This run uses the IHP SG13G2 PDK with a modified .lib file. The gates' delay, capacitance and power values were changed, so the results differ from those of the original IHP SG13G2. The other PDK files (.lef, .gds, wire RC) are unchanged.

--- src/rtl/multiplexor_display_7seg.sv ---
// Four-digit BCD latch and time-multiplexed driver for a common-anode 7-segment display.
// Includes a programmable scan rate, optional leading-zero blanking and a dash for codes above 9.
module multiplexor_display_7seg #(
   parameter int CUENTA_REFRESCO   = 50000,
   parameter bit ANODO_ACTIVO_BAJO = 1'b1,
   parameter bit SEG_ACTIVO_BAJO   = 1'b1
) (
   input  logic       clk,
   input  logic       reset,
   input  logic       cargar,
   input  logic [3:0] Millares,
   input  logic [3:0] Centenas,
   input  logic [3:0] Decenas,
   input  logic [3:0] Unidades,
   input  logic       blanqueo_ceros,
   output logic [3:0] anodos,
   output logic [6:0] segmentos,
   output logic       fin_barrido
);

   localparam int            CW         = (CUENTA_REFRESCO > 1) ? $clog2(CUENTA_REFRESCO) : 1;
   localparam logic [CW-1:0] CNT_MAX    = CW'(CUENTA_REFRESCO - 1);
   localparam logic [3:0]    ANODOS_OFF = ANODO_ACTIVO_BAJO ? 4'b1111 : 4'b0000;
   localparam logic [6:0]    SEG_OFF    = SEG_ACTIVO_BAJO ? 7'b1111111 : 7'b0000000;

   // Active-high pattern {a,b,c,d,e,f,g}; anything that is not a decimal digit becomes a dash.
   function automatic logic [6:0] f_decode(input logic [3:0] d);
      logic [6:0] p;
      case (d)
         4'd0:    p = 7'b1111110;
         4'd1:    p = 7'b0110000;
         4'd2:    p = 7'b1101101;
         4'd3:    p = 7'b1111001;
         4'd4:    p = 7'b0110011;
         4'd5:    p = 7'b1011011;
         4'd6:    p = 7'b1011111;
         4'd7:    p = 7'b1110000;
         4'd8:    p = 7'b1111111;
         4'd9:    p = 7'b1111011;
         default: p = 7'b0000001;
      endcase
      return p;
   endfunction

   logic [CW-1:0] r_cnt;
   logic [1:0]    r_idx;
   logic [3:0]    r_mil, r_cen, r_dec, r_uni;
   logic [3:0]    r_anodos;
   logic [6:0]    r_seg;
   logic          r_fin;

   logic          w_wrap;
   logic [3:0]    w_digito;
   logic          w_blank;
   logic [3:0]    w_onehot;
   logic [3:0]    w_anodos_next;
   logic [6:0]    w_seg_next;

   // Slot selection and leading-zero blanking for the digit currently being scanned.
   always_comb begin
      w_wrap   = (r_cnt == CNT_MAX);
      w_digito = 4'd0;
      w_blank  = 1'b0;
      w_onehot = 4'b0000;
      case (r_idx)
         2'd0: begin
            w_digito = r_uni;
            w_blank  = 1'b0;
            w_onehot = 4'b0001;
         end
         2'd1: begin
            w_digito = r_dec;
            w_blank  = blanqueo_ceros && (r_mil == 4'd0) && (r_cen == 4'd0) && (r_dec == 4'd0);
            w_onehot = 4'b0010;
         end
         2'd2: begin
            w_digito = r_cen;
            w_blank  = blanqueo_ceros && (r_mil == 4'd0) && (r_cen == 4'd0);
            w_onehot = 4'b0100;
         end
         2'd3: begin
            w_digito = r_mil;
            w_blank  = blanqueo_ceros && (r_mil == 4'd0);
            w_onehot = 4'b1000;
         end
         default: begin
            w_digito = 4'd0;
            w_blank  = 1'b1;
            w_onehot = 4'b0000;
         end
      endcase
   end

   // Polarity mapping of the next anode/segment values.
   always_comb begin
      w_anodos_next = ANODOS_OFF;
      w_seg_next    = SEG_OFF;
      if (w_blank) begin
         w_anodos_next = ANODOS_OFF;
         w_seg_next    = SEG_OFF;
      end else begin
         w_anodos_next = ANODO_ACTIVO_BAJO ? ~w_onehot : w_onehot;
         w_seg_next    = SEG_ACTIVO_BAJO ? ~f_decode(w_digito) : f_decode(w_digito);
      end
   end

   // Refresh counter and digit index.
   always_ff @(posedge clk or posedge reset) begin
      if (reset) begin
         r_cnt <= '0;
         r_idx <= 2'd0;
      end else if (w_wrap) begin
         r_cnt <= '0;
         r_idx <= r_idx + 2'd1;
      end else begin
         r_cnt <= r_cnt + CW'(1);
         r_idx <= r_idx;
      end
   end

   // Digit latch, loaded as a group on the strobe.
   always_ff @(posedge clk or posedge reset) begin
      if (reset) begin
         r_mil <= 4'd0;
         r_cen <= 4'd0;
         r_dec <= 4'd0;
         r_uni <= 4'd0;
      end else if (cargar) begin
         r_mil <= Millares;
         r_cen <= Centenas;
         r_dec <= Decenas;
         r_uni <= Unidades;
      end else begin
         r_mil <= r_mil;
         r_cen <= r_cen;
         r_dec <= r_dec;
         r_uni <= r_uni;
      end
   end

   // Registered display outputs and end-of-scan pulse.
   always_ff @(posedge clk or posedge reset) begin
      if (reset) begin
         r_anodos <= ANODOS_OFF;
         r_seg    <= SEG_OFF;
         r_fin    <= 1'b0;
      end else begin
         r_anodos <= w_anodos_next;
         r_seg    <= w_seg_next;
         r_fin    <= w_wrap && (r_idx == 2'd3);
      end
   end

   assign anodos      = r_anodos;
   assign segmentos   = r_seg;
   assign fin_barrido = r_fin;

endmodule
--- config.mk ---
export PLATFORM = ihp-sg13g2
export DESIGN_NAME = multiplexor_display_7seg
export DESIGN_NICKNAME = d
export VERILOG_FILES = /design/src/rtl/multiplexor_display_7seg.sv
export SDC_FILE = /design/constraint.sdc
export NUM_CORES = 1
export LEC_CHECK = 0
export BUFFER_PORTS_ARGS = -buffer_cell sg13g2_buf_2
export CORE_MARGIN = 20
export CORE_UTILIZATION = 40
export CTS_CLUSTER_SIZE = 4
export DETAILED_ROUTE_END_ITERATION = 16
export LIB_FILES = /design/modified/sg13g2_stdcell_typ_1p20V_25C.lib
export PLACE_DENSITY = 0.58
export SLEW_MARGIN = 20
export SYNTH_ARGS = -nofsm -noshare
export SYNTH_HDL_FRONTEND = slang
export SYNTH_SLANG_ARGS = --single-unit
--- constraint.sdc ---
create_clock -name clk -period 3 [get_ports clk]
set_input_delay 0.3 -clock clk [delete_from_list [all_inputs] [get_ports clk]]
set_output_delay 0.3 -clock clk [all_outputs]
set_load 0.02 [all_outputs]
--- ihp-sg13g2_excerpts/config.mk ---
# Some lines of ihp-sg13g2/config.mk
# The design's config.mk overrides what is set with ?=.
export DONT_USE_CELLS += \
sg13g2_lgcp_1 \
sg13g2_sighold \
sg13g2_slgcp_1 \
sg13g2_dfrbp_2
export IO_PLACER_V ?= Metal2
export IO_PLACER_H ?= Metal3
export MIN_ROUTING_LAYER    ?= Metal2
export MAX_ROUTING_LAYER    ?= Metal5
--- ihp-sg13g2_excerpts/tech.lef ---
# Some lines of ihp-sg13g2/lef/sg13g2_tech.lef
LAYER Metal1
  TYPE ROUTING ;
  DIRECTION HORIZONTAL ;
  PITCH 0.42 ;
  WIDTH 0.16 ;
END Metal1
LAYER Metal2
  TYPE ROUTING ;
  DIRECTION VERTICAL ;
  PITCH 0.48 ;
  WIDTH 0.20 ;
END Metal2
LAYER Metal3
  TYPE ROUTING ;
  DIRECTION HORIZONTAL ;
  PITCH 0.42 ;
  WIDTH 0.20 ;
END Metal3
LAYER Metal4
  TYPE ROUTING ;
  DIRECTION VERTICAL ;
  PITCH 0.48 ;
  WIDTH 0.20 ;
END Metal4
LAYER Metal5
  TYPE ROUTING ;
  DIRECTION HORIZONTAL ;
  PITCH 0.42 ;
  WIDTH 0.20 ;
END Metal5
# Some lines of ihp-sg13g2/lef/sg13g2_stdcell.lef
SITE CoreSite
  CLASS CORE ;
  SIZE 0.48 BY 3.78 ;
END CoreSite
--- ihp-sg13g2_excerpts/setRC.tcl ---
# Some lines of ihp-sg13g2/setRC.tcl
# kohm/um and pF/um, for estimates until the routed wires are extracted.
set_layer_rc -layer Metal2 -resistance 2.53519E-03 -capacitance 1.69121E-04
set_layer_rc -layer Metal3 -resistance 1.54329E-03 -capacitance 1.82832E-04
set_layer_rc -layer Metal4 -resistance 6.31424E-04 -capacitance 1.66454E-04
set_layer_rc -layer Metal5 -resistance 6.84051E-04 -capacitance 8.57431E-05
set_wire_rc -signal -resistance 2.07259E-03 -capacitance 1.73072E-04
set_wire_rc -clock -resistance 2.48603E-03 -capacitance 1.44812E-04
--- ihp-sg13g2_excerpts/modified/cells.lib ---
/* modified .lib (not the original values) */
/* An excerpt, not the whole library; the values are the modified ones that the flow read. Cells:
   for some kinds of gate, the type with the most instances after synthesis (run 1). It also covers
   part of the worst setup path after synthesis (run 1). Delay tables are given for some arcs of
   that path, cut to the rows and columns near its slews and loads. Where several tables fit an
   arc's edges, the slowest sets its delay; tables that set no delay on this path are left out.
   Further tables are examples, with their first few index points only. Other cells, attributes and
   tables are omitted. */
/* /design/modified/sg13g2_stdcell_typ_1p20V_25C.lib (modified) */
library (sg13g2_stdcell_typ_1p20V_25C) {
  delay_model : table_lookup;
  capacitive_load_unit (1,pf);
  leakage_power_unit : "1pW";
  time_unit : "1ns";
  voltage_unit : "1V";
  nom_voltage : 1.2;
  power_lut_template (POWER_7x7ds1) {
    variable_1 : input_transition_time;
    variable_2 : total_output_net_capacitance;
  }
  lu_table_template (TIMING_DELAY_7x7ds1) {
    variable_1 : input_net_transition;
    variable_2 : total_output_net_capacitance;
  }
  power_lut_template (passive_POWER_7x1ds1) {
    variable_1 : input_transition_time;
  }
  cell (sg13g2_a21oi_1) {
    area : 9.072;
    cell_leakage_power : 64.1071;
    pin (Y) {
      direction : "output";
      function : "!((A1*A2)+B1)";
    }
    pin (A1) {
      direction : "input";
      capacitance : 0.00256183;
    }
    pin (A2) {
      direction : "input";
      capacitance : 0.00259207;
    }
    pin (B1) {
      direction : "input";
      capacitance : 0.00244655;
    }
  }
  cell (sg13g2_a221oi_1) {
    area : 14.5152;
    pin (Y) {
      direction : "output";
      function : "!((A1*A2)+(B1*B2)+C1)";
      timing () {
        related_pin : "B2";
        timing_sense : negative_unate;
        timing_type : combinational;
        when : "(A1 * !A2 * B1 * !C1)";
        cell_fall (TIMING_DELAY_7x7ds1) {
          index_1 ("0.0966, 0.174");
          index_2 ("0.001, 0.0234");
          values ( \
            "0.0888075, 0.202153", \
            "0.111472, 0.238346" \
          );
        }
      }
    }
    pin (A1) {
      direction : "input";
      capacitance : 0.00252157;
    }
    pin (A2) {
      direction : "input";
      capacitance : 0.0025521;
    }
    pin (B1) {
      direction : "input";
      capacitance : 0.00248585;
    }
    pin (B2) {
      direction : "input";
      capacitance : 0.0025675;
    }
    pin (C1) {
      direction : "input";
      capacitance : 0.00242752;
    }
  }
  cell (sg13g2_and2_1) {
    area : 9.072;
    cell_leakage_power : 101.831;
    pin (X) {
      direction : "output";
      function : "(A*B)";
      timing () {
        related_pin : "A";
        timing_sense : positive_unate;
        timing_type : combinational;
        cell_rise (TIMING_DELAY_7x7ds1) {
          index_1 ("0.0186, 0.0966, 0.174");
          index_2 ("0.001, 0.0234, 0.039");
          values ( \
            "0.0881757, 0.179659, 0.237784", \
            "0.130988, 0.223766, 0.28179", \
            "0.159083, 0.252959, 0.311284" \
          );
        }
      }
    }
    pin (A) {
      direction : "input";
      capacitance : 0.00279682;
    }
    pin (B) {
      direction : "input";
      capacitance : 0.00278973;
    }
  }
  cell (sg13g2_buf_1) {
    area : 7.2576;
    cell_leakage_power : 100.388;
    pin (X) {
      direction : "output";
      function : "A";
    }
    pin (A) {
      direction : "input";
      capacitance : 0.00235393;
    }
  }
  cell (sg13g2_buf_16) {
    area : 45.36;
    pin (X) {
      direction : "output";
      function : "A";
      timing () {
        related_pin : "A";
        timing_sense : positive_unate;
        timing_type : combinational;
        cell_rise (TIMING_DELAY_7x7ds1) {
          index_1 ("0.0966, 0.174");
          index_2 ("0.001, 0.3744, 0.624");
          values ( \
            "0.133862, 0.24135, 0.304224", \
            "0.168777, 0.279147, 0.341743" \
          );
        }
      }
    }
    pin (A) {
      direction : "input";
      capacitance : 0.0177319;
    }
  }
  cell (sg13g2_dfrbpq_1) {
    area : 48.9888;
    cell_leakage_power : 301.204;
    pin (Q) {
      direction : "output";
      function : "IQ";
      timing () {
        related_pin : "CLK";
        timing_sense : non_unate;
        timing_type : rising_edge;
        cell_rise (TIMING_DELAY_7x7ds1) {
          index_1 ("0.0186, 0.0966, 0.174");
          index_2 ("0.001, 0.0234, 0.039");
          values ( \
            "0.190701, 0.270298, 0.323144", \
            "0.236537, 0.316836, 0.369823", \
            "0.267853, 0.348005, 0.400979" \
          );
        }
      }
    }
    pin (CLK) {
      direction : "input";
      capacitance : 0.00351749;
      internal_power () {
        rise_power (passive_POWER_7x1ds1) {
          index_1 ("0.0186, 0.0966");
          values ( \
            "0.00607574, 0.00586328" \
          );
        }
      }
    }
    pin (D) {
      direction : "input";
      capacitance : 0.00180292;
    }
    pin (RESET_B) {
      direction : "input";
      capacitance : 0.00646006;
    }
    ff (IQ,IQN) {
      clear : "RESET_B'";
      clocked_on : "CLK";
      next_state : "D";
    }
  }
  cell (sg13g2_inv_1) {
    area : 5.4432;
    cell_leakage_power : 56.0728;
    pin (Y) {
      direction : "output";
      function : "!(A)";
      timing () {
        related_pin : "A";
        timing_sense : negative_unate;
        timing_type : combinational;
        cell_rise (TIMING_DELAY_7x7ds1) {
          index_1 ("0.0186, 0.0966");
          index_2 ("0.001, 0.0234, 0.039");
          values ( \
            "0.024472, 0.101027, 0.152483", \
            "0.0474017, 0.151581, 0.205087" \
          );
        }
      }
    }
    pin (A) {
      direction : "input";
      capacitance : 0.00237998;
    }
  }
  cell (sg13g2_mux2_1) {
    area : 18.144;
    cell_leakage_power : 169.974;
    pin (X) {
      direction : "output";
      function : "(!S*A0)+(S*A1)";
      internal_power () {
        related_pin : "S";
        rise_power (POWER_7x7ds1) {
          index_1 ("0.0186, 0.0966");
          index_2 ("0.001, 0.0234");
          values ( \
            "0.00735218, 0.00766047", \
            "0.0072782, 0.00757085" \
          );
        }
      }
    }
    pin (A0) {
      direction : "input";
      capacitance : 0.00330885;
    }
    pin (A1) {
      direction : "input";
      capacitance : 0.00343269;
    }
    pin (S) {
      direction : "input";
      capacitance : 0.00600987;
    }
  }
  cell (sg13g2_mux4_1) {
    area : 38.1024;
    pin (X) {
      direction : "output";
      function : "(A0*(!S0*!S1))+(A1*(S0*!S1))+(A2*(!S0*S1))+(A3*(S0*S1))";
      timing () {
        related_pin : "S0";
        timing_sense : negative_unate;
        timing_type : combinational;
        when : "(A2 * !A3 * S1)";
        cell_fall (TIMING_DELAY_7x7ds1) {
          index_1 ("0.0186, 0.0966, 0.174");
          index_2 ("0.001, 0.0234, 0.039");
          values ( \
            "0.348755, 0.493644, 0.565649", \
            "0.419626, 0.564263, 0.636461", \
            "0.464836, 0.609316, 0.68073" \
          );
        }
      }
    }
    pin (A0) {
      direction : "input";
      capacitance : 0.00331106;
    }
    pin (A1) {
      direction : "input";
      capacitance : 0.00328409;
    }
    pin (A2) {
      direction : "input";
      capacitance : 0.00330945;
    }
    pin (A3) {
      direction : "input";
      capacitance : 0.00338294;
    }
    pin (S0) {
      direction : "input";
      capacitance : 0.00981605;
    }
    pin (S1) {
      direction : "input";
      capacitance : 0.00597148;
    }
  }
  cell (sg13g2_nand2_1) {
    area : 7.2576;
    cell_leakage_power : 52.8096;
    pin (Y) {
      direction : "output";
      function : "!(A*B)";
      timing () {
        related_pin : "A";
        timing_sense : negative_unate;
        timing_type : combinational;
        cell_rise (TIMING_DELAY_7x7ds1) {
          index_1 ("0.0186, 0.0966");
          index_2 ("0.001, 0.0234");
          values ( \
            "0.0215821, 0.0825173", \
            "0.0415203, 0.123037" \
          );
        }
      }
    }
    pin (A) {
      direction : "input";
      capacitance : 0.00271277;
    }
    pin (B) {
      direction : "input";
      capacitance : 0.00279943;
    }
  }
  cell (sg13g2_nor4_1) {
    area : 10.8864;
    cell_leakage_power : 90.7832;
    pin (Y) {
      direction : "output";
      function : "!(A+B+C+D)";
      timing () {
        related_pin : "A";
        timing_sense : negative_unate;
        timing_type : combinational;
        cell_rise (TIMING_DELAY_7x7ds1) {
          index_1 ("0.0186, 0.0966");
          index_2 ("0.001, 0.0234, 0.039");
          values ( \
            "0.13325, 0.439992, 0.650865", \
            "0.162335, 0.469974, 0.681381" \
          );
        }
      }
    }
    pin (A) {
      direction : "input";
      capacitance : 0.00373344;
    }
    pin (B) {
      direction : "input";
      capacitance : 0.00375375;
    }
    pin (C) {
      direction : "input";
      capacitance : 0.00371541;
    }
    pin (D) {
      direction : "input";
      capacitance : 0.00354074;
    }
  }
  cell (sg13g2_o21ai_1) {
    area : 9.072;
    cell_leakage_power : 132.972;
    pin (Y) {
      direction : "output";
      function : "!((A1+A2)*B1)";
      timing () {
        related_pin : "A2";
        timing_sense : negative_unate;
        timing_type : combinational;
        cell_rise (TIMING_DELAY_7x7ds1) {
          index_1 ("0.0186, 0.0966, 0.174");
          index_2 ("0.001, 0.0234");
          values ( \
            "0.0912347, 0.337528", \
            "0.13712, 0.393108", \
            "0.169326, 0.4474" \
          );
        }
      }
    }
    pin (A1) {
      direction : "input";
      capacitance : 0.00374242;
    }
    pin (A2) {
      direction : "input";
      capacitance : 0.00370807;
    }
    pin (B1) {
      direction : "input";
      capacitance : 0.00356269;
    }
  }
  cell (sg13g2_or2_1) {
    area : 9.072;
    cell_leakage_power : 88.4691;
    pin (X) {
      direction : "output";
      function : "(A+B)";
      timing () {
        related_pin : "A";
        timing_sense : positive_unate;
        timing_type : combinational;
        cell_fall (TIMING_DELAY_7x7ds1) {
          index_1 ("0.174, 0.3294");
          index_2 ("0.001, 0.0234, 0.039");
          values ( \
            "0.228152, 0.335597, 0.393736", \
            "0.275736, 0.388648, 0.447658" \
          );
        }
      }
    }
    pin (A) {
      direction : "input";
      capacitance : 0.00318469;
    }
    pin (B) {
      direction : "input";
      capacitance : 0.00296328;
    }
  }
  cell (sg13g2_xnor2_1) {
    area : 14.5152;
    cell_leakage_power : 126.599;
    pin (Y) {
      direction : "output";
      function : "!(A^B)";
      timing () {
        related_pin : "A";
        timing_sense : non_unate;
        timing_type : combinational;
        cell_rise (TIMING_DELAY_7x7ds1) {
          index_1 ("0.0186, 0.0966");
          index_2 ("0.001, 0.0234, 0.039");
          values ( \
            "0.083226, 0.285215, 0.422811", \
            "0.125365, 0.334432, 0.472585" \
          );
        }
      }
      internal_power () {
        related_pin : "B";
        rise_power (POWER_7x7ds1) {
          index_1 ("0.0186, 0.0966");
          index_2 ("0.001, 0.0234");
          values ( \
            "0.00493189, 0.00491139", \
            "0.00472283, 0.00482057" \
          );
        }
      }
    }
    pin (A) {
      direction : "input";
      capacitance : 0.00579044;
    }
    pin (B) {
      direction : "input";
      capacitance : 0.00524096;
    }
  }
}
# results with the modified .lib
# The excerpt's cells in the synthesized netlist (run 1)
[synth_cell_usage]
columns = ["cell_type", "n", "total_area_um2"]
rows = [
  ["dfrbpq_1", 46, 2253.5],
  ["inv_1", 18, 98.0],
  ["mux2_1", 16, 290.3],
  ["xnor2_1", 13, 188.7],
  ["nand2_1", 13, 94.3],
  ["a21oi_1", 10, 90.7],
  ["o21ai_1", 9, 81.6],
  ["nor4_1", 7, 76.2],
  ["or2_1", 6, 54.4],
  ["mux4_1", 4, 152.4],
  ["buf_1", 4, 29.0],
  ["and2_1", 3, 27.2],
  ["a221oi_1", 2, 29.0],
  ["buf_16", 1, 45.4],
  ["types not in the excerpt (13)", 35, 359.1],
  ["total", 187, 3870.0],
]

# Slew, load and delay along the worst setup path after synthesis (run 1)
# No wires, ideal clock.
[synth_launch]
kind = "register -> register"
launch_clock_arrival_ns = 0.0000
[synth_path_arcs]
columns = ["cell_type", "arc", "edges", "input_slew_ns", "load_pF", "cell_delay_ns"]
rows = [
  ["dfrbpq_1", "CLK -> Q", "rise -> rise", 0.0000, 0.0180, 0.2402],
  ["buf_16", "A -> X", "rise -> rise", 0.1007, 0.0614, 0.1531],
  ["mux4_1", "S0 -> X", "rise -> fall", 0.0466, 0.0323, 0.5601],
  ["or2_1", "A -> X", "fall -> fall", 0.2246, 0.0060, 0.2679],
  ["o21ai_1", "A2 -> Y", "fall -> rise", 0.0664, 0.0026, 0.1376],
  ["a221oi_1", "B2 -> Y", "rise -> fall", 0.1168, 0.0018, 0.0990],
]
[synth_path_end]
arrival_ns = 1.4578
required_time_ns = 2.8159
path_slack_ns = 1.3581

# results with the modified .lib
==> impl_metrics.ini, run 1 <==
[placed_design]
post_dp_cell_area_um2 = 4160
port-buffer-count = 31
finalWeightedCongestion = 0.509
place_hpwl_um = 4290

[global_routing]
first_global_vias = 1553
number_of_antenna_violations_at_the_first_check_in_global_routing = 0
globalRouteOverflowTotal = 0
grt.total_usage_pct = 4.27
first_pass_grt_wire_length_um = 9140
pin_count_of_the_biggest_net_entering_global_routing = 9

[power_and_ir_drop]
clock_power_share_pct = 32.4
worst_ir_drop_vdd_v = 0.00103
combinationalPowerShare_pct = 10.2
total_leakage_power_nw = 311
total_power_mw = 0.837
p_int_mw = 0.634
proportion_of_total_power_due_to_net_switching_pct = 24.3
power_per_cell_area_nw_per_um2 = 194
power.share.sequential_pct = 57.3
switchingPower_mw = 0.203

[route]
routed-via-count = 1414
routedWlPerCell_um = 23.4
initialDrtViolationCount = 61
detail_route.vias_per_cell = 5.99
drt-total-wl_um = 5530
drtPass1Iterations = 4
remaining_drc_errors = 0
antenna_violating_nets_post_route = 0

[critical_path]
critical_path_class = reg2reg
timing.critical_path.from_type = flip-flop
worstPathRequired_ns = 3.17
endpoint = segmentos[3]
worst-r2r-cell-count = 6
rrSetupSlack_ns = 0.83
rr_startpoint = r_idx[0]
timing.critical_path.arrival_ns = 2.34
worstPathMaxFanout = 7
setup.worst_path.end_class = flip-flop
crit-reg2reg-capture = segmentos[3]
startpoint = r_idx[0]

[floorplan]
well_tap_count = 0
initial_utilization_pct = 41.8
die_height_um = 138
rows = 25
core_region_area_um2 = 9250
die_outline_width_um = 138
dieArea_um2 = 19100
io-pin-count = 32

[timing]
actual_slew_at_the_worst_max_slew_pin_ns = 0.513
finalCriticalPeriod_ns = 2.17
finalSetupViolations = 0
final_max_slew_viol_count = 0
layout_worst_path_cycle_share_pct = 72.2
clock-skew-final_ns = 0.00661
rsz_0062_raised_after_global_routing = false
number_of_max_fanout_violations_in_the_final_report = 0
slew_headroom_pct = 79.6
clock.fmax_mhz = 461
setup_total_negative_slack_ns = 0
timing.final.hold_violations = 0
hold_ws_ns = 0.243

[logic_synthesis]
ys_dominant_reg_cell = sg13g2_dfrbpq_1
yosys.cell_count.top_type = sg13g2_dfrbpq_1
synth.yosys.seq_area_share_pct = 58.2
synth.net_count = 207
postSynthAreaPerCell_um2 = 20.7
number_of_warnings_reported_in_the_yosys_synthesis_log = 1
post_synth_inst_count = 187
synth_top_cell_area_share_pct = 58.2
synth_top_cell_by_area = sg13g2_dfrbpq_1
netlist_area_um2 = 3870
synth.top_cells.by_count = sg13g2_dfrbpq_1, sg13g2_inv_1, sg13g2_mux2_1, sg13g2_nand2_1, sg13g2_xnor2_1
yosys-top-cells-area = sg13g2_dfrbpq_1, sg13g2_mux2_1, sg13g2_xnor2_1
post_synth_num_cell_types = 27
synth_seq_cells = 46

[final_layout]
multi_input_logic_area_um2 = 1420
syn2layout_area_growth_pct = 11.5
layout.nets = 256
area.sequential_um2 = 2250
summed_area_of_non_filler_cells_in_the_final_layout_um2 = 4320
n_fill_cell = 557
fraction_of_layout_cells_with_a_size_suffix_above_1_pct = 18.2
antenna_cells_inserted = 0

[clocking]
clk-insertion-delay-late_ns = 0.35
cts-htree-levels = 3
holdBufCountCts = 0
ctsRootBufferMaster = sg13g2_buf_4
clock_path_buffers = 2
cts_buffers = 9
cts.repair.resized = 0
cts.repair_timing.setup_buffer_count = 0
cts_num_sinks = 46
cts.reportedPaths.clkPinSlew_ns = 0.07
tritoncts = done

[run_status]
run_status = finished, final reports clean

[worst_hold_path]
holdCritPathClass = in2reg

[job]
cap_viol_max_count = 0
final cells by class:
class	count	area share (%)
clock buffer	11	3.70
multi-input combinational	116	32.9
timing repair buffer	45	8.91
sequential	46	52.2
inverter	18	2.27
power groups by stage:
stage / registers (mW) / logic (mW) / clock network [mW]
2_1_floorplan: 0.484 / 0.0572 / 0
3_5_place_dp: 0.489 / 0.0868 / 0
4_1_cts: 0.481 / 0.0872 / 0.283
6_report: 0.480 / 0.0855 / 0.272
3_3_place_gp: 0.489 / 0.0859 / 0
5_1_grt: 0.483 / 0.0962 / 0.306
through the flow:
stage | setup slack (ns) | utilization (%) | cells
global placement | 0.921 | 44.9 | 225
floorplan | 1.18 | - | 187
finish | 0.833 | 46.6 | 236
detailed placement | 0.870 | 44.9 | 225
global route | 0.706 | 46.6 | 236
CTS | 0.842 | 46.6 | 236
placed cells by master (no fill, tap or decap), drive strengths merged:
cell | netlist | layout
dfrbpq | 46 | 46
a221oi | 2 | 2
mux2 | 16 | 16
nand2b | 4 | 4
or2 | 6 | 6
nand2 | 13 | 13
and2 | 3 | 3
and3 | 1 | 1
xor2 | 2 | 2
inv | 18 | 18
nand4 | 5 | 5
nor2 | 7 | 7
a22oi | 3 | 3
and4 | 1 | 1
nand3b | 1 | 1
mux4 | 4 | 4
a21o | 1 | 1
buf | 7 | 56
o21ai | 9 | 9
or3 | 2 | 2
xnor2 | 13 | 13
nand3 | 6 | 6
nor4 | 7 | 7
a21oi | 10 | 10
critical path: stages, from the launching register on:
cell and delay, ns:
sg13g2_dfrbpq_1 0.34, sg13g2_buf_1 0.31, sg13g2_mux4_1 0.60, sg13g2_buf_1 0.24, sg13g2_or2_1 0.24, sg13g2_o21ai_1 0.15, sg13g2_a221oi_1 0.11
cell families after synthesis:
kind of cell           count (synthesis)  share of synthesized area (%)
multiplexers                          20                           11.4
buffers and inverters                 25                           5.06
XOR/XNOR                              15                           5.63
AO/OA/AOI/OAI                         25                           6.37
flip-flops                            46                           58.2
AND/OR/NAND/NOR                       56                           13.3
how the worst min path moves through the flow:
stage,from,end,slack [ns],cells past startpoint
3_5_place_dp,r_cnt[3],r_cnt[3],0.38,1
5_1_grt,Millares[1],r_mil[1],0.21,2
2_1_floorplan,r_cnt[0],r_cnt[0],0.35,1
6_report,Millares[2],r_mil[2],0.24,2
4_1_cts,Millares[0],r_mil[0],0.22,2
3_3_place_gp,r_cnt[3],r_cnt[3],0.38,1
state kept, by name, indices dropped and copies added, names as in the netlist:
name         count
r_cnt           16
segmentos        7
anodos           4
r_cen            4
r_dec            4
r_mil            4
r_uni            4
r_idx            2
fin_barrido      1
routing by layer:
layer   wire length (um)  vias to the layer above  global-route usage (%)  share of wire [%]
Metal1                 -                      784                       -                  -
Metal3              2810                        6                    7.60                 51
Metal4                23                        0                       0               0.42
Metal2              2700                      624                    9.71                 49
Metal5                 0                        -                       0                  0
Note: power is estimated with default switching activity, not from simulation.
==> run 2: changes to the inputs <==
Settings changed: ABC_AREA set to 1, PLACE_DENSITY 0.58 to 0.61.
Clock period 3 ns to 1.9 ns, I/O delays scaled along.
# results with the modified .lib
==> impl_metrics.ini, run 2 <==
[run_status]
run_status = finished, final reports clean

[job]
cap_viol_max_count = 0

[timing]
final_max_slew_viol_count = 0
finalSetupViolations = 0
slew_headroom_pct = 84.5
rsz_0062_raised_after_global_routing = false
actual_slew_at_the_worst_max_slew_pin_ns = 0.388
finalCriticalPeriod_ns = 1.68
number_of_max_fanout_violations_in_the_final_report = 0
timing.final.hold_violations = 0
clock.fmax_mhz = 595
clock-skew-final_ns = 0.00738
setup_total_negative_slack_ns = 0
layout_worst_path_cycle_share_pct = 88.4
worst_slack_setup_final_ns = 0.220

[route]
antenna_violating_nets_post_route = 0
remaining_drc_errors = 0
drtPass1Iterations = 4
routedWlPerCell_um = 20.2
drt-total-wl_um = 5260
initialDrtViolationCount = 55
routed-via-count = 1379
detail_route.vias_per_cell = 5.30

[logic_synthesis]
post_synth_num_cell_types = 21
synth_compound_area_share_pct = 7.01
synth.top_cells.by_count = sg13g2_dfrbpq_1, sg13g2_inv_1, sg13g2_nand2_1, sg13g2_o21ai_1, sg13g2_nor2_1
synthXorXnorAreaFrac_pct = 3.53
synth_top_cell_by_area = sg13g2_dfrbpq_1
yosys-top-cells-area = sg13g2_dfrbpq_1, sg13g2_nand2_1, sg13g2_inv_1
synth_top_cell_area_share_pct = 60.9
synth.net_count = 231
yosys.cell_count.top_type = sg13g2_dfrbpq_1
post_synth_inst_count = 211
postSynthAreaPerCell_um2 = 17.6
synth.yosys.seq_area_share_pct = 60.9
ys_dominant_reg_cell = sg13g2_dfrbpq_1
yosys-mux-area-fraction_pct = 4.90
synth_seq_cells = 46
number_of_warnings_reported_in_the_yosys_synthesis_log = 1
main_combinational_cell_family_by_area_after_synthesis = simple AND/OR/NAND/NOR gates
yosys.area_share.simple_pct = 17.1
netlist_area_um2 = 3700

[global_routing]
pin_count_of_the_biggest_net_entering_global_routing = 9
number_of_antenna_violations_at_the_first_check_in_global_routing = 0
grt.total_usage_pct = 4.21
first_global_vias = 1408
globalRouteOverflowTotal = 0
first_pass_grt_wire_length_um = 8340

[floorplan]
dieArea_um2 = 18600
initial_utilization_pct = 42.5
die_outline_width_um = 136
core_region_area_um2 = 8710
well_tap_count = 0
io-pin-count = 32
rows = 24
die_height_um = 136

[critical_path]
max_stage_delay_ns = 0.28
rr_startpoint = r_cnt[0]
timing.critical_path.mode_cell = sg13g2_nor2b_2
worstPathRequired_ns = 2.11
timing.critical_path.cells = nand3_1 > nor2b_2 > nand4_1 > nor2b_2 > nand4_1 > nor2b_2 > nand3_1 > nand2_1 > nor2b_2
timing.critical_path.arrival_ns = 1.89
worstPathMaxFanout = 4
worst-r2r-cell-count = 9
setup.worst_path.end_class = flip-flop
rrSetupSlack_ns = 0.22
timing.critical_path.from_type = flip-flop
critical_path_class = reg2reg
crit-reg2reg-capture = r_cnt[15]
crit_slowest_cell = sg13g2_dfrbpq_1

[placed_design]
finalWeightedCongestion = 0.494
port-buffer-count = 31
pre_cts_slack_ns = 0.252
dpl.cell_count = 249
place_hpwl_um = 4150

[clocking]
ctsRootBufferMaster = sg13g2_buf_4
clk-insertion-delay-late_ns = 0.35
cts_buffers = 9
cts.reportedPaths.clkPinSlew_ns = 0.07
cts_num_sinks = 46
cts-htree-levels = 3
tritoncts = done
clock_path_buffers = 2
cts.repair.resized = 0
cts.repair_timing.setup_buffer_count = 0
holdBufCountCts = 0

[final_layout]
layout_common_cells = sg13g2_dfrbpq_1, sg13g2_inv_1, sg13g2_buf_2
multi_input_logic_area_um2 = 1200
final_common_cell = sg13g2_dfrbpq_1
n_fill_cell = 542
area.sequential_um2 = 2250
non_filler_cells_in_the_finished_layout = 260
antenna_cells_inserted = 0
largest_register_ffs = 16
fraction_of_layout_cells_with_a_size_suffix_above_1_pct = 19.2
most_flops_register = r_cnt
layout.nets = 280
syn2layout_area_growth_pct = 13.5

[power_and_ir_drop]
power.share.sequential_pct = 57.6
proportion_of_total_power_due_to_net_switching_pct = 24.2
clock_power_share_pct = 32.7
worst_ir_drop_vdd_v = 0.00371
switchingPower_mw = 0.316
p_int_mw = 0.990
total_power_mw = 1.31
power_per_cell_area_nw_per_um2 = 311
combinationalPowerShare_pct = 9.7
total_leakage_power_nw = 280

[worst_hold_path]
holdCritStartpoint = Centenas[2]
hold_depth = 3
worst_hold_path.endpoint = r_cen[2]
holdCritPathClass = in2reg
## run 2: how the worst max path moves through the flow
stage,from,endpoint,slack [ns],cells after the start
after floorplan,reset,anodos[0],0.19,1
after global placement,r_cnt[0],r_cnt[15],0.34,9
after detailed placement,r_cnt[0],r_cnt[15],0.25,9
after CTS,r_cnt[0],r_cnt[15],0.22,9
after global routing,r_cnt[0],r_cnt[15],0.02,9
final,r_cnt[0],r_cnt[15],0.22,9
## run 2: stage by stage
step	area, um^2	utilization, %	hold WS [ns]
2_1_floorplan	3700	-	0.319
3_3_place_gp	4040	46.4	0.335
3_5_place_dp	4040	46.4	0.342
4_1_cts	4200	48.3	0.0409
5_1_grt	4200	48.3	0.0253
6_report	4200	48.3	0.0534
## run 2: final cells by class
cell class	count	area share [%]
Inverter	41	5.31
Clock buffer	11	3.80
Sequential cell	46	53.6
Multi-Input combinational cell	121	28.7
Timing Repair Buffer	41	8.59
## run 2: layer usage
layer   routed length [um]  up-vias  track usage (%)  share of wire (%)
Metal1                   -      799                -                  -
Metal3                2580        4             7.24                 49
Metal4                  28        0                0               0.53
Metal5                   0        -                0                  0
Metal2                2650      576             9.89                 50
## run 2: worst max-delay path, delay by kind of cell (launching register included)
| family | cells | cell delay [ns] |
|---|---|---|
| flip-flops | 1 | 0.28 |
| AND/OR/NAND/NOR | 9 | 1.26 |
## run 2: cell families after synthesis
group | Yosys count
DFF | 46
AOI/OAI and AO/OA | 27
buffers and inverters | 44
muxes | 10
xor gates and xnor gates | 9
and+or+nand+nor | 75
## run 2: power groups by stage
stage               combinational, mW  sequential [mW]  clock [mW]
floorplan                      0.0810            0.761           0
global placement                0.127            0.766           0
detailed placement              0.128            0.766           0
CTS                             0.129            0.753       0.440
global route                    0.141            0.755       0.470
finish                          0.126            0.752       0.427
==> run 3: changes to the inputs <==
Settings changed: CORE_UTILIZATION 40 to 50, PLACE_DENSITY 0.61 to 0.74, SETUP_SLACK_MARGIN set to 0.4.
# results with the modified .lib
==> impl_metrics.ini, run 3 (synthesized netlist as in run 2, its figures left out) <==
[floorplan]
die_outline_width_um = 126
dieArea_um2 = 15900
core_region_area_um2 = 7110
well_tap_count = 0
initial_utilization_pct = 52.1
io-pin-count = 32
die_height_um = 126
rows = 22

[critical_path]
cp.buffers_inverters = 0
timing.critical_path.cells = nand3_1 > nor2b_2 > nand4_1 > nor2b_2 > nand4_1 > nor2b_2 > nand3_1 > nand2_1 > nor2b_2
timing.critical_path.mode_cell = sg13g2_nor2b_2
rr_startpoint = r_cnt[1]
crit-reg2reg-capture = r_cnt[15]
max_stage_delay_ns = 0.26
worstPathRequired_ns = 2.11
critical_path_class = reg2reg
worstPathMaxFanout = 4
cp_top_family = simple AND/OR/NAND/NOR gates
endpoint = r_cnt[15]
critical_path_stages = 9
crit_slowest_cell = sg13g2_dfrbpq_2
rrSetupSlack_ns = 0.41
timing.critical_path.from_type = flip-flop
worst-r2r-cell-count = 9
startpoint = r_cnt[1]
setup.worst_path.end_class = flip-flop
timing.critical_path.arrival_ns = 1.70

[placed_design]
port-buffer-count = 31
finalWeightedCongestion = 0.501
place_hpwl_um = 4190

[route]
metal3_wirelength_um = 2640
routedWlPerCell_um = 20.6
initialDrtViolationCount = 52
remaining_drc_errors = 0
detail_route.vias_per_cell = 5.65
wl_metal4_um = 223
routed-via-count = 1570
wl_metal2_um = 2850
drt-total-wl_um = 5720
antenna_violating_nets_post_route = 0
drtPass1Iterations = 4

[timing]
actual_slew_at_the_worst_max_slew_pin_ns = 0.389
final_max_slew_viol_count = 0
hold_ws_ns = 0.0458
finalSetupViolations = 0
layout_worst_path_cycle_share_pct = 78.5
number_of_max_fanout_violations_in_the_final_report = 0
finalCriticalPeriod_ns = 1.49
timing.final.hold_violations = 0
rsz_0062_raised_after_global_routing = true
slew_headroom_pct = 84.5
clock.fmax_mhz = 670
clock-skew-final_ns = 0.00720
setup_total_negative_slack_ns = 0

[clocking]
tritoncts = done
cts_buffers = 9
cts.reportedPaths.clkPinSlew_ns = 0.07
ctsRootBufferMaster = sg13g2_buf_4
clk-insertion-delay-late_ns = 0.36
clock_path_buffers = 2
cts-htree-levels = 3
holdBufCountCts = 0
cts_num_sinks = 46

[global_routing]
first_pass_grt_wire_length_um = 9100
grt.total_usage_pct = 5.21
first_global_vias = 1602
globalRouteOverflowTotal = 0
pin_count_of_the_biggest_net_entering_global_routing = 9
number_of_antenna_violations_at_the_first_check_in_global_routing = 0

[final_layout]
largest_register_ffs = 16
n_fill_cell = 370
post-route-util_pct = 61.3
syn2layout_area_growth_pct = 17.6
fraction_of_layout_cells_with_a_size_suffix_above_1_pct = 20.5
layout_common_cells = sg13g2_dfrbpq_1, sg13g2_inv_1, sg13g2_buf_2
layout.nets = 298
most_flops_register = r_cnt
antenna_cells_inserted = 0
final_common_cell = sg13g2_dfrbpq_1

[run_status]
run_status = finished, final reports clean

[worst_hold_path]
holdCritPathClass = in2reg

[job]
cap_viol_max_count = 0

[power_and_ir_drop]
total_power_mw = 1.31
worst_ir_drop_vdd_v = 0.00314
power_per_cell_area_nw_per_um2 = 300
total_leakage_power_nw = 181
## run 3: worst min-delay path by stage
| stage | from | depth (start not counted) | slack [ns] | to |
|---|---|---|---|---|
| 5_1_grt | Millares[1] | 3 | 0.009 | r_mil[1] |
| 3_5_place_dp | r_cnt[2] | 2 | 0.34 | r_cnt[2] |
| 6_report | Millares[0] | 3 | 0.05 | r_mil[0] |
| 2_1_floorplan | r_cnt[0] | 1 | 0.32 | r_cnt[0] |
| 4_1_cts | Millares[0] | 3 | 0.03 | r_mil[0] |
| 3_3_place_gp | r_cnt[0] | 1 | 0.33 | r_cnt[0] |
## run 3: what timing repair did
| action | in CTS | in global routing |
|---|---|---|
| resized for setup | 2 | 8 |
| setup buffers | 8 | 6 |
| endpoints found under the setup margin | 4 | 19 |
| pin swaps | 2 | 6 |
| gates cloned | 0 | 0 |
## run 3: metal layers
layer	share of wire [%]	track usage, %
Metal2	50	12.5
Metal3	46	8.74
Metal4	3.9	0
Metal5	0	0
## run 3: area by class of cell
class                           instances  area (um^2)  area share, %
Timing Repair Buffer                   59          488           11.2
Sequential cell                        46         2260           51.9
Multi-Input combinational cell        121         1220           28.0
Inverter                               41          225           5.17
Clock buffer                           11          160           3.67
## run 3: where the power goes
| group | internal, mW | switching (mW) |
|---|---|---|
| sequential | 0.737 | 0.0156 |
| combinational | 0.0517 | 0.0767 |
| clock | 0.202 | 0.224 |
## run 3: tightest hold or removal path, delay by kind of cell
kind,cells,cell delay (ns)
buffers and inverters,1,0.08
AND/OR/NAND/NOR,1,0.04
AO/OA/AOI/OAI,1,0.06
## run 3: metrics by stage
stage | std cells | instance area (um^2) | setup WS (ns)
finish | 278 | 4350 | 0.409
detailed placement | 253 | 4070 | 0.269
CTS | 272 | 4290 | 0.402
global placement | 253 | 4070 | 0.346
floorplan | 211 | 3710 | 0.437
global route | 278 | 4350 | 0.297
